`src/rtl/display_arbiter_pkg.sv`:
```
// Shared definitions for the display arbiter: state encoding, digit geometry
// and a nibble-extraction helper.
package display_arbiter_pkg;

  localparam int NIBBLE_W   = 4;
  localparam int NUM_DIGITS = 4;
  localparam int DATA_W     = NIBBLE_W * NUM_DIGITS;

  typedef enum logic [1:0] {
    IDLE  = 2'd0,
    GNT_A = 2'd1,
    GNT_B = 2'd2
  } arb_state_e;

  // Digit idx (0 = rightmost digit 1) of a packed nibble word.
  function automatic logic [NIBBLE_W-1:0] get_digit(input logic [DATA_W-1:0] data,
                                                    input int idx);
    return data[idx*NIBBLE_W +: NIBBLE_W];
  endfunction

endpackage

```
`src/rtl/arb_slice_counter.sv`:
```
// Saturating slice counter with synchronous clear and a terminal-count flag.
// Only instantiated when DISPLAY_ARB_TIMESLICE_EN is defined.
module arb_slice_counter #(
  parameter int MAX_COUNT = 999
) (
  input  logic clk,
  input  logic rst,
  input  logic clr,
  input  logic en,
  output logic tc
);

  localparam int CW = (MAX_COUNT > 0) ? $clog2(MAX_COUNT + 1) : 1;
  localparam logic [CW-1:0] CMAX = CW'(MAX_COUNT);

  logic [CW-1:0] cnt;

  // Clear wins over count; counting stops at the terminal value.
  always_ff @(posedge clk) begin
    if (rst || clr) begin
      cnt <= '0;
    end else if (en && (cnt != CMAX)) begin
      cnt <= cnt + 1'b1;
    end
  end

  assign tc = (cnt == CMAX);

endmodule

```
`src/rtl/display_arbiter.sv`:
```
// Two-requester arbiter for a 4-digit 7-segment display.
// Round-robin on simultaneous requests from IDLE; the holder keeps the display
// until it drops its request. Define DISPLAY_ARB_TIMESLICE_EN to also hand the
// display over after SLICE_CYCLES cycles when the other side is waiting.
module display_arbiter
  import display_arbiter_pkg::*;
#(
  parameter int SLICE_CYCLES = 1000
) (
  input  logic                i_Clk,
  input  logic                i_Rst,
  input  logic                i_Req_A,
  input  logic                i_Req_B,
  input  logic [DATA_W-1:0]   i_Datos_A,
  input  logic [DATA_W-1:0]   i_Datos_B,
  output logic                o_Gnt_A,
  output logic                o_Gnt_B,
  output logic [NIBBLE_W-1:0] o_Datos1,
  output logic [NIBBLE_W-1:0] o_Datos2,
  output logic [NIBBLE_W-1:0] o_Datos3,
  output logic [NIBBLE_W-1:0] o_Datos4,
  output logic                o_Valido
);

  arb_state_e        state;
  arb_state_e        nxt;
  logic              prio_b;   // 1: B wins the next tie, 0: A wins
  logic [DATA_W-1:0] data_q;
  logic              slice_tc;

`ifdef DISPLAY_ARB_TIMESLICE_EN
  logic slice_clr;
  logic slice_en;

  assign slice_clr = (nxt != state);
  assign slice_en  = (state != IDLE);

  arb_slice_counter #(
    .MAX_COUNT (SLICE_CYCLES - 1)
  ) u_slice (
    .clk (i_Clk),
    .rst (i_Rst),
    .clr (slice_clr),
    .en  (slice_en),
    .tc  (slice_tc)
  );
`else
  logic slice_unused;
  assign slice_unused = (SLICE_CYCLES > 0);
  assign slice_tc     = 1'b0;
`endif

  // Grant decision for the coming edge; also drives the slice counter clear.
  always_comb begin
    nxt = state;
    case (state)
      IDLE: begin
        if (i_Req_A && (!i_Req_B || !prio_b)) nxt = GNT_A;
        else if (i_Req_B)                    nxt = GNT_B;
      end
      GNT_A: begin
        if (!i_Req_A || (slice_tc && i_Req_B)) nxt = i_Req_B ? GNT_B : IDLE;
      end
      GNT_B: begin
        if (!i_Req_B || (slice_tc && i_Req_A)) nxt = i_Req_A ? GNT_A : IDLE;
      end
      default: nxt = IDLE;
    endcase
  end

  // State, registered grants and display data; data holds while idle.
  always_ff @(posedge i_Clk) begin
    if (i_Rst) begin
      state    <= IDLE;
      o_Gnt_A  <= 1'b0;
      o_Gnt_B  <= 1'b0;
      o_Valido <= 1'b0;
      data_q   <= '0;
      prio_b   <= 1'b0;
    end else begin
      state    <= nxt;
      o_Gnt_A  <= (nxt == GNT_A);
      o_Gnt_B  <= (nxt == GNT_B);
      o_Valido <= (nxt != IDLE);
      case (nxt)
        GNT_A: begin
          data_q <= i_Datos_A;
          prio_b <= 1'b1;
        end
        GNT_B: begin
          data_q <= i_Datos_B;
          prio_b <= 1'b0;
        end
        default: ;
      endcase
    end
  end

  assign o_Datos1 = get_digit(data_q, 0);
  assign o_Datos2 = get_digit(data_q, 1);
  assign o_Datos3 = get_digit(data_q, 2);
  assign o_Datos4 = get_digit(data_q, 3);

endmodule

```
`config.mk`:
```
export PLATFORM = asap7
export DESIGN_NAME = display_arbiter
export DESIGN_NICKNAME = d
export VERILOG_FILES = /design/src/rtl/display_arbiter_pkg.sv /design/src/rtl/arb_slice_counter.sv /design/src/rtl/display_arbiter.sv
export SDC_FILE = /design/constraint.sdc
export NUM_CORES = 1
export LEC_CHECK = 0
export ABC_AREA = 1
export BUFFER_PORTS_ARGS = -buffer_cell BUFx2_ASAP7_75t_R
export CAP_MARGIN = 10
export CORE_MARGIN = 0.75
export CORE_UTILIZATION = 30
export CORNER = TC
export CTS_CLUSTER_SIZE = 28
export DETAILED_ROUTE_END_ITERATION = 16
export MAX_ROUTING_LAYER = M5
export SLEW_MARGIN = 10
export SYNTH_ARGS = -nofsm -noshare
export SYNTH_HDL_FRONTEND = slang
export SYNTH_HIERARCHICAL = 1
export SYNTH_MINIMUM_KEEP_SIZE = 0
export SYNTH_SLANG_ARGS = --single-unit
```
`constraint.sdc`:
```
# times in ps, capacitances in fF
create_clock -name i_Clk -period 330 [get_ports i_Clk]
set_input_delay 16.5 -clock i_Clk [delete_from_list [all_inputs] [get_ports i_Clk]]
set_output_delay 16.5 -clock i_Clk [all_outputs]
set_load 0.5 [all_outputs]
```
== Word-level counts from Yosys, hierarchy flattened ==
Index checks and enable logic that the tools add are counted.

* Bits of input ports: 36
* Output and inout port bits: 19
* Register bits after elaboration: 22

* Multiplexer cells: 9
* Reduce and logical (&&, ||, !) cells: 7
* Equal/unequal tests: 4

{| class="wikitable"
|+ Operators with widths
! cell !! number
|-
| case mux 16 bit (2 select lines) || 1
|-
| 2-to-1 mux 2 bit || 5
|-
| case mux 2 bit (3 select lines) || 1
|-
| == test 2 x 1 -> 1 bit (second input constant) || 2
|-
| == test 2 bit (second input constant) || 2
|-
| nonzero test 2 bit || 2
|-
| logical NOT 1 bit || 2
|-
| logical NOT 2 bit || 1
|-
| case mux 1 bit (2 select lines) || 1
|-
| logical AND 1 bit || 1
|-
| logical OR 1 bit || 1
|-
| 2-to-1 mux 1 bit || 1
|}

== Longest topological paths before layout ==
Gate-level depths: netlist of run 1.

* Depth after elaboration: 7
* Mapped depth: 8
* Mapped depth without buffers: 7

== Least setup slack after synthesis of run 1 ==
No wires, ideal clock.

* Path type: flip-flop to flip-flop
* Start: reg o_Gnt_A (netlist name)
* End: reg data_q[10]
* Data required time: 309.8 ps
* Arrival time: 230.9 ps
* Clock period less this slack: 251.1 ps
* Setup time: 20.2 ps
* Path slack: 78.9 ps
* Cell stages (with the launch flop): 9
* Cells stage by stage: DFFHQNx1 -> NAND2x2 -> NOR2x2 -> INVx2 -> NAND2x2 -> NAND2x2 -> BUFx12f -> OAI21x1 -> NOR2x2

{| class="wikitable"
|+ RTL lines
! what !! RTL line !! text
|-
| to (signal assigned) || display_arbiter.sv:87 || <nowiki>data_q <= i_Datos_A;</nowiki>
|-
| to (signal assigned) || display_arbiter.sv:91 || <nowiki>data_q <= i_Datos_B;</nowiki>
|-
| to (decl) || display_arbiter.sv:28 || <nowiki>logic [DATA_W-1:0] data_q;</nowiki>
|}

==> results of run 1 <==
==> cell families after synthesis <==
logic type / Yosys count / synth area share [%]
buffers and inverters: 47 / 14.62
AND/OR/NAND/NOR: 66 / 33.97
flip-flops: 20 / 29.54
AO/OA/AOI/OAI: 37 / 21.86
==> cell usage after synthesis <==
library cell  count  area, um2
AND2x2            1    0.08748
AND2x4            1     0.1458
AND3x1           16      1.400
AOI21x1          18      2.100
BUFx10            1     0.2041
BUFx12f           1     0.2624
BUFx2             2     0.1458
BUFx4f            2     0.2333
DFFHQNx1         20      5.832
INVx1            28      1.225
INVx2            10     0.5832
INVx3             2     0.1458
INVx4             1    0.08748
NAND2x1           7     0.6124
NAND2x2           3     0.4374
NOR2x1           26      2.274
NOR2x2           12      1.750
OA211x2           1     0.1166
OAI21x1          18      2.100
==> power by group <==
group | internal, W | leakage [nW] | switching (W) | total [W]
Sequential | 0.0000810 | 4.54 | 0.00000378 | 0.0000848
Combinational | 0.0000338 | 14.5 | 0.0000452 | 0.0000790
Clock | 0.0000149 | 0.341 | 0.0000232 | 0.0000381
Total | 0.000130 | 19.4 | 0.0000721 | 0.000202
==> worst max path at each step <==
stage / to / start
floorplan: data_q[10] / o_Gnt_A
global placement: data_q[12] / o_Gnt_A
detailed placement: data_q[12] / o_Gnt_A
CTS: data_q[14] / o_Gnt_A
global route: data_q[14] / o_Gnt_A
finish: data_q[14] / o_Gnt_A
==> through the flow <==
step	utilization (%)	setup WS (ps)	hold WS [ps]	power [W]	area (um2)
2_1_floorplan	-	78.91	13.91	0.0001463	19.74
5_1_grt	41.33	55.83	0.2427	0.0002102	26.21
4_1_cts	41.10	67.07	0.09794	0.0002032	26.07
3_5_place_dp	39.08	76.07	36.93	0.0001638	24.79
3_3_place_gp	39.08	78.07	37.00	0.0001637	24.79
6_report	41.33	68.60	0.8669	0.0002020	26.21
==> timing repair <==
| action | CTS | global route |
|---|---|---|
| setup buffers | 0 | 0 |
| endpoints found under the hold margin | 9 | 2 |
| gates resized for setup | 0 | 0 |
| hold buffers | 13 | 2 |
==> registers in the layout, indices dropped and copies added, names as in the netlist <==
signal    cells
data_q       16
o_Gnt_A       1
o_Gnt_B       1
o_Valido      1
prio_b        1
==> routing by layer <==
metal | vias to the layer above | global-route usage, %
M1 | 656 | -
M2 | 758 | 13.40
M3 | 76 | 10.97
M4 | 24 | 1.553
M5 | 0 | 1.480
M6 | 0 | -
M7 | - | -
==> critical path: stages, from the launching register on <==
cell and delay (ps):
DFFHQNx1 80, INVx4 19, OAI21x1 14, NAND2x1 18, NOR2x2 46, AOI21x1 28
NOR2x1 13, BUFx2 20, NOR2x1 9
==> area by class of cell <==
cell class,instances,area (um2)
Inverter,41,2.041
Tap cell,58,1.691
Clock buffer,4,0.3353
Sequential cell,20,5.832
Fill cell,360,37.21
Multi-Input combinational cell,103,11.02
Timing Repair Buffer,72,5.293
==> summary.txt, run 1 <==
Critical Path Source Type -> flip-flop
DRT antenna net count -> 0
Final #Nets -> 277
GP Congestion -> 0.5501
Final Max Tran Viols -> 0
Final Non-Filler Cells -> 298
WHS Endpoint -> data_q[0]
clock net sink count -> 20
commonest cells after routing, fill and taps aside -> 72 x BUFx2, 28 x INVx1, 26 x NOR2x1, 20 x DFFHQNx1
# port buffers -> 54
I/O pin cnt -> 55
DIE AREA -> 92.37 um2
RR Endpoint -> data_q[14]
HP Class -> in -> reg
synth warn -> 32
Initial Utilization -> 31.13%
TritonCTS clock tree -> built
via count -> 1514
DP Cell Count -> 279
CTS Buf Count -> 3
share of post-route cells with drive strength above 1 -> 44.58%
via density per instance -> 5.081
Detail Route M4 WL -> 33 um
M2 wire length -> 170 um
Rows -> 29
Max Used Layer -> M5
synthesized instance count -> 170
Worst Min Path Start -> i_Datos_A[0]
Die Width -> 9.611 um
Layout area overhead -> 32.79%
final setup vio count -> 0
clk buf depth -> 2
Worst Path Max Fanout -> 16
hpwl dp -> 308.2 um
Final Hold Fails -> 0
Crit Path Category -> reg -> reg
reg2reg path depth -> 8
Netlist Area Pre-Place -> 19.74 um2
worst reg2reg setup slack -> 69 ps
number of global-route vias before repair -> 1532
commonest non-fill, non-tap cell in the layout -> BUFx2
Power Dens Cells -> 7704 nW/um2
M3 Wirelength -> 175 um
n_diodes -> 0
CORE AREA -> 63.42 um2
Avg Cell Area, Syn -> 0.1161 um2
H-tree Lvls -> 1
Slew headroom -> 64.67%
Synth Register Bits -> 20
CP endpoint kind -> flip-flop
Starting DRT DRC Count -> 11
Peak VDD IR -> 1584 uV
RSZ-0062 raised after global routing -> false
GRT Total Usage -> 7.353%
post-synthesis sequential area ratio -> 29.54%
Worst Hold Path Cells -> 5
detailed-route DRC error count -> 0
Clock transition at path regs -> 37 ps
root buf cell -> BUFx2
grt ovf -> 0
min cycle time layout -> 261.4 ps
Tcrit/Tclk final -> 79.21%
Setup Skew -> 4.094 ps
fmax -> 3826 MHz
DRT Pass-1 Iters -> 2
r2r startpoint -> o_Gnt_A
MaxCap Viol Count -> 0
global-route wire length before repair -> 658 um
Clock Latency Late Sink -> 47 ps
distinct cell type count after synthesis -> 19
Tightest Pin Transition -> 113.1 ps
routed length per instance -> 1.322 um
leakage power figure -> 19.39 nW
status -> completed
Setup TNS -> 0 ps
Worst EP required -> 366 ps
syn_nets -> 206
DIE HEIGHT -> 9.611 um
largest net degree at the start of global routing -> 18
Arrival @ worst endpoint -> 297 ps
Post-Route WL -> 394 um
Note: power is estimated with default switching activity, not from simulation.
==> run 2: changes to the inputs <==
- clock period: 330 -> 220 ps (I/O delays scaled with it)
==> run 2 against run 1 <==
The flow now finishes with violations (setup timing). Fmax up 14%. Register-to-register slack lost 79 ps. Non-clock buffer count rose by 41. Worst setup slack got worse by 79 ps. Wire length rose by 13%. Critical path type unchanged. Largest cell class unchanged. Largest power group is now combinational logic.
==> summary.txt, run 2 (synthesis gave the netlist of run 1 again) <==
Clock transition at path regs -> 37 ps
DIE AREA -> 92.37 um2
HP Class -> in -> reg
clock net sink count -> 20
n_diodes -> 0
status -> complete, but fails checks
GP Congestion -> 0.5684
share of post-route cells with drive strength above 1 -> 53.38%
Power Dens Cells -> 10920 nW/um2
hpwl dp -> 327.8 um
CTS Buf Count -> 3
commonest non-fill, non-tap cell in the layout -> BUFx2
Initial Utilization -> 31.13%
Final Max Tran Viols -> 0
grt ovf -> 0
Final Worst Setup Slack -> -9.958 ps
number of global-route vias before repair -> 1675
Arrival @ worst endpoint -> 267 ps
Peak VDD IR -> 2845 uV
CP endpoint kind -> flip-flop
Layout area overhead -> 52.44%
Rows -> 29
commonest cells after routing, fill and taps aside -> 91 x BUFx2, 27 x INVx1, 26 x NOR2x1, 19 x DFFHQNx1
clk buf depth -> 2
GRT Total Usage -> 8.303%
# port buffers -> 54
Top reg by flops -> data_q
DRT antenna net count -> 0
routed length per instance -> 1.310 um
Clock Latency Late Sink -> 48 ps
worst reg2reg setup slack -> -10 ps
RSZ-0062 raised after global routing -> true
max FFs per register -> 16
r2r startpoint -> o_Gnt_A
Starting DRT DRC Count -> 10
min cycle time layout -> 230.0 ps
Final Hold Fails -> 0
root buf cell -> BUFx2
Worst Path Max Fanout -> 6
Worst path most repeated cell -> NAND2x1
failing checks -> setup timing
RR Endpoint -> data_q[13]
via count -> 1654
Worst EP required -> 257 ps
Die Width -> 9.611 um
Worst path max stage delay -> 76 ps
Final Non-Filler Cells -> 339
reg2reg path depth -> 8
CP max stage cell -> DFFHQNx2
global-route wire length before repair -> 744 um
H-tree Lvls -> 1
MaxCap Viol Count -> 0
via density per instance -> 4.879
WHS Endpoint -> o_Gnt_B
Worst Min Path Start -> i_Rst
largest net degree at the start of global routing -> 13
Final #Nets -> 318
fmax -> 4349 MHz
DP Area -> 26.33 um2
DRT Pass-1 Iters -> 3
I/O pin cnt -> 55
Tcrit/Tclk final -> 104.5%
Worst Hold Path Cells -> 4
leakage power figure -> 24.38 nW
CP cell instances -> BUFx3 -> NAND2x1 -> AOI21x1 -> NAND2x1 -> NAND2x2 -> BUFx6f -> OAI21x1 -> NOR2x2
Post-Route WL -> 444 um
Crit Path Category -> reg -> reg
Slew headroom -> 81.31%
Tightest Pin Transition -> 59.80 ps
TritonCTS clock tree -> built
Final Power -> 0.0003286 W
DIE HEIGHT -> 9.611 um
Critical Path Source Type -> flip-flop
final setup vio count -> 17
pre-CTS setup slack -> -21.07 ps
DP Cell Count -> 293
Post-Layout Inst Area -> 30.09 um2
detailed-route DRC error count -> 0
CORE AREA -> 63.42 um2
Setup Skew -> 2.968 ps
==> run 2: changes by cell type in the layout (fill, tap and decap cells not counted), sizes merged <==
cell	previous run	this run
BUF	76	117
==> run 2: worst max-delay path, delay by kind of cell (launching register included) <==
kind            cells  cell delay, ps
flops               1              76
simple gates        4              60
buf+inv             2              49
compound gates      2              32
==> run 2: cell type report <==
cell class / count / area (um2)
clock buffer: 4 / 0.3353
sequential: 20 / 5.847
tap: 58 / 1.691
timing repair buffer: 113 / 9.127
multi-input combinational: 103 / 11.02
fill: 344 / 33.33
inverter: 41 / 2.070
==> run 2: worst max path at each step <==
stage / slack (ps) / cells past startpoint / endpoint / startpoint
after floorplan: -26 / 8 / data_q[10] / o_Gnt_A
after global placement: -19 / 7 / data_q[8] / o_Gnt_B
after detailed placement: -21 / 7 / data_q[8] / o_Gnt_B
after CTS: -10 / 8 / data_q[7] / o_Gnt_A
after global routing: -20 / 9 / data_q[13] / o_Gnt_B
final: -10 / 8 / data_q[13] / o_Gnt_A
==> run 2: power by group <==
| part | internal (W) | total (W) | leakage [nW] | switching (W) |
|---|---|---|---|---|
| logic | 0.0000698 | 0.000143 | 19.4 | 0.0000734 |
| registers | 0.000122 | 0.000127 | 4.59 | 0.00000517 |
| clock network | 0.0000224 | 0.0000585 | 0.341 | 0.0000361 |
==> run 2: metal layers <==
layer | up-vias | wire length, um | GRT usage, %
M7 | - | 0 | -
M6 | 0 | 0 | -
M5 | 0 | 14 | 1.480
M4 | 18 | 43 | 2.558
M3 | 86 | 199 | 12.34
M2 | 812 | 187 | 14.63
M1 | 738 | - | -
==> run 2: what timing repair did <==
item                       in CTS  in global routing
pin swaps                       7                  9
setup endpoints to repair      17                 18
hold endpoints to repair       18                  0
cloned                          0                  1
setup buffers                   8                  0
gates resized for setup         2                  4
hold buffers                   34                  0
==> run 2: metrics by stage <==
stage,TNS (ps),utilization (%),hold slack (ps)
finish,-138.6,47.45,3.981
global route,-300.8,47.45,2.811
CTS,-143.3,47.31,3.710
detailed placement,-281.4,41.52,27.84
global placement,-248.4,41.52,27.10
floorplan,-276.9,-,3.857
==> run 3: changes to the inputs <==
- CAP_MARGIN: 10 -> 40
- CORE_ASPECT_RATIO: default -> 1.5
==> run 3 against run 2 <==
Hold slack worse by 1.2 ps. Cell area is 0.44% lower. Clock skew grew 0.28 ps. Register-to-register slack worse by 3 ps. Sequential share of layout area is 0.085 points higher. Worst setup slack got worse by 3.0 ps. Via count decreased by 1.3%. Global-route usage fell by 0.73 points. Wire length is 8.3% lower. The flow still finishes with violations (setup timing). Critical path depth stayed put. Sequential power about the same. Largest cell class unchanged.
==> summary.txt, run 3 (synthesis gave the netlist of run 1 again) <==
n_diodes -> 0
GR peak layer -> M2
max FFs per register -> 16
Worst EP required -> 257 ps
Tightest Pin Transition -> 83.20 ps
sequential power share -> 39.5%
fmax -> 4292 MHz
global-route wire length before repair -> 712 um
Clock Latency Late Sink -> 46 ps
I/O pin cnt -> 55
CTS Buf Count -> 3
commonest cells after routing, fill and taps aside -> 91 x BUFx2, 28 x INVx1, 26 x NOR2x1, 19 x DFFHQNx1
sw power -> 0.0001114 W
M3 Use GR -> 11.47%
DRT antenna net count -> 0
status -> complete, but fails checks
via density per instance -> 4.706
final setup vio count -> 17
Final Power -> 0.0003225 W
grt ovf -> 0
Final #Nets -> 312
DP Cell Count -> 309
DP Area -> 27.15 um2
GP Congestion -> 0.5677
min cycle time layout -> 233.0 ps
CORE AREA -> 64.04 um2
Critical Path Source Type -> flip-flop
Slew headroom -> 74.00%
final core occ -> 46.79%
Worst Hold Path Cells -> 4
largest net degree at the start of global routing -> 19
M4 global-route usage -> 1.817%
# port buffers -> 54
via count -> 1633
H-tree Lvls -> 1
DIE AREA -> 92.89 um2
reg2reg path depth -> 8
HP Class -> in -> reg
pre-CTS setup slack -> -13.70 ps
Post-Route WL -> 407 um
TritonCTS clock tree -> built
Final Non-Filler Cells -> 347
share of post-route cells with drive strength above 1 -> 52.00%
M2 usage -> 12.72%
root buf cell -> BUFx2
Internal -> 0.0002111 W
failing checks -> setup timing
Post-Layout Inst Area -> 29.96 um2
GRT Total Usage -> 7.568%
DIE HEIGHT -> 11.44 um
hpwl dp -> 335.2 um
detailed-route DRC error count -> 0
clock net sink count -> 20
Comb pwr share -> 43.0%
Arrival @ worst endpoint -> 270 ps
Initial Utilization -> 30.83%
commonest non-fill, non-tap cell in the layout -> BUFx2
clk buf depth -> 2
Clock transition at path regs -> 35 ps
Layout area overhead -> 51.77%
Peak VDD IR -> 2449 uV
Clock Power Share -> 17.6%
CP endpoint kind -> flip-flop
sw frac -> 34.54%
leakage power figure -> 23.65 nW
Tcrit/Tclk final -> 105.9%
Worst Path Max Fanout -> 9
Setup Skew -> 3.248 ps
Die Width -> 8.123 um
RSZ-0062 raised after global routing -> true
post-CTS sizing -> 0
Power Dens Cells -> 10760 nW/um2
Top reg by flops -> data_q
Rows -> 36
Post CTS Setup Buffer Count -> 0
MaxCap Viol Count -> 0
Final Worst Setup Slack -> -12.97 ps
Crit Path Category -> reg -> reg
routed length per instance -> 1.173 um
Final Hold Fails -> 0
Starting DRT DRC Count -> 4
Final Max Tran Viols -> 0
number of global-route vias before repair -> 1659
DRT Pass-1 Iters -> 2
[run 3: metal layers]
layer	part of all wire [%]	wire length (um)	up-vias
M1	-	-	726
M2	40	163	816
M3	48	194	71
M4	7.6	31	20
M5	4.2	17	0
M6	0	0	0
M7	0	0	-
[run 3: power groups by stage]
stage	sequential, W	combinational [W]	clock, W
after floorplan	0.000132	0.0000887	0
after global routing	0.000128	0.000147	0.0000611
after CTS	0.000127	0.000141	0.0000579
final	0.000127	0.000139	0.0000566
after global placement	0.000132	0.000130	0
after detailed placement	0.000132	0.000130	0
[run 3: what timing repair did]
item                       4_1_cts  5_1_grt
hold buffers                    34        0
hold endpoints to repair        18        0
setup endpoints to repair       17       17
pin swaps                        1        0
[run 3: area by class of cell]
cell class                 count  area (um2)
clock buffer                   4      0.3353
multi-input combinational    103       11.02
sequential                    20       5.847
fill                         385       34.07
inverter                      41       2.056
tap                           72       2.100
timing repair buffer         107       8.602
[run 3: worst max-delay path: stages, from the launching register on]
cell and delay (ps):
DFFHQNx2 79, NAND2x2 24, NOR2x2 18, INVx3 16
NAND2x2 13, NAND2x2 17, BUFx6f 25, OAI21x1 15
NOR2x2 13
[run 3: worst paths after layout]
kind / from / to / slack (ps)
max: o_Gnt_A / data_q[9] / -13
min: i_Rst / o_Gnt_A / 3
max reg2reg: o_Gnt_A / data_q[9] / -13
min reg2reg: data_q[0] / data_q[0] / 69
[run 3: metrics by stage]
step	hold slack (ps)	TNS, ps
after floorplan	3.857	-276.9
after global placement	25.80	-148.2
after detailed placement	26.50	-199.1
after CTS	2.643	-195.5
after global routing	2.540	-362.5
final	2.809	-177.2
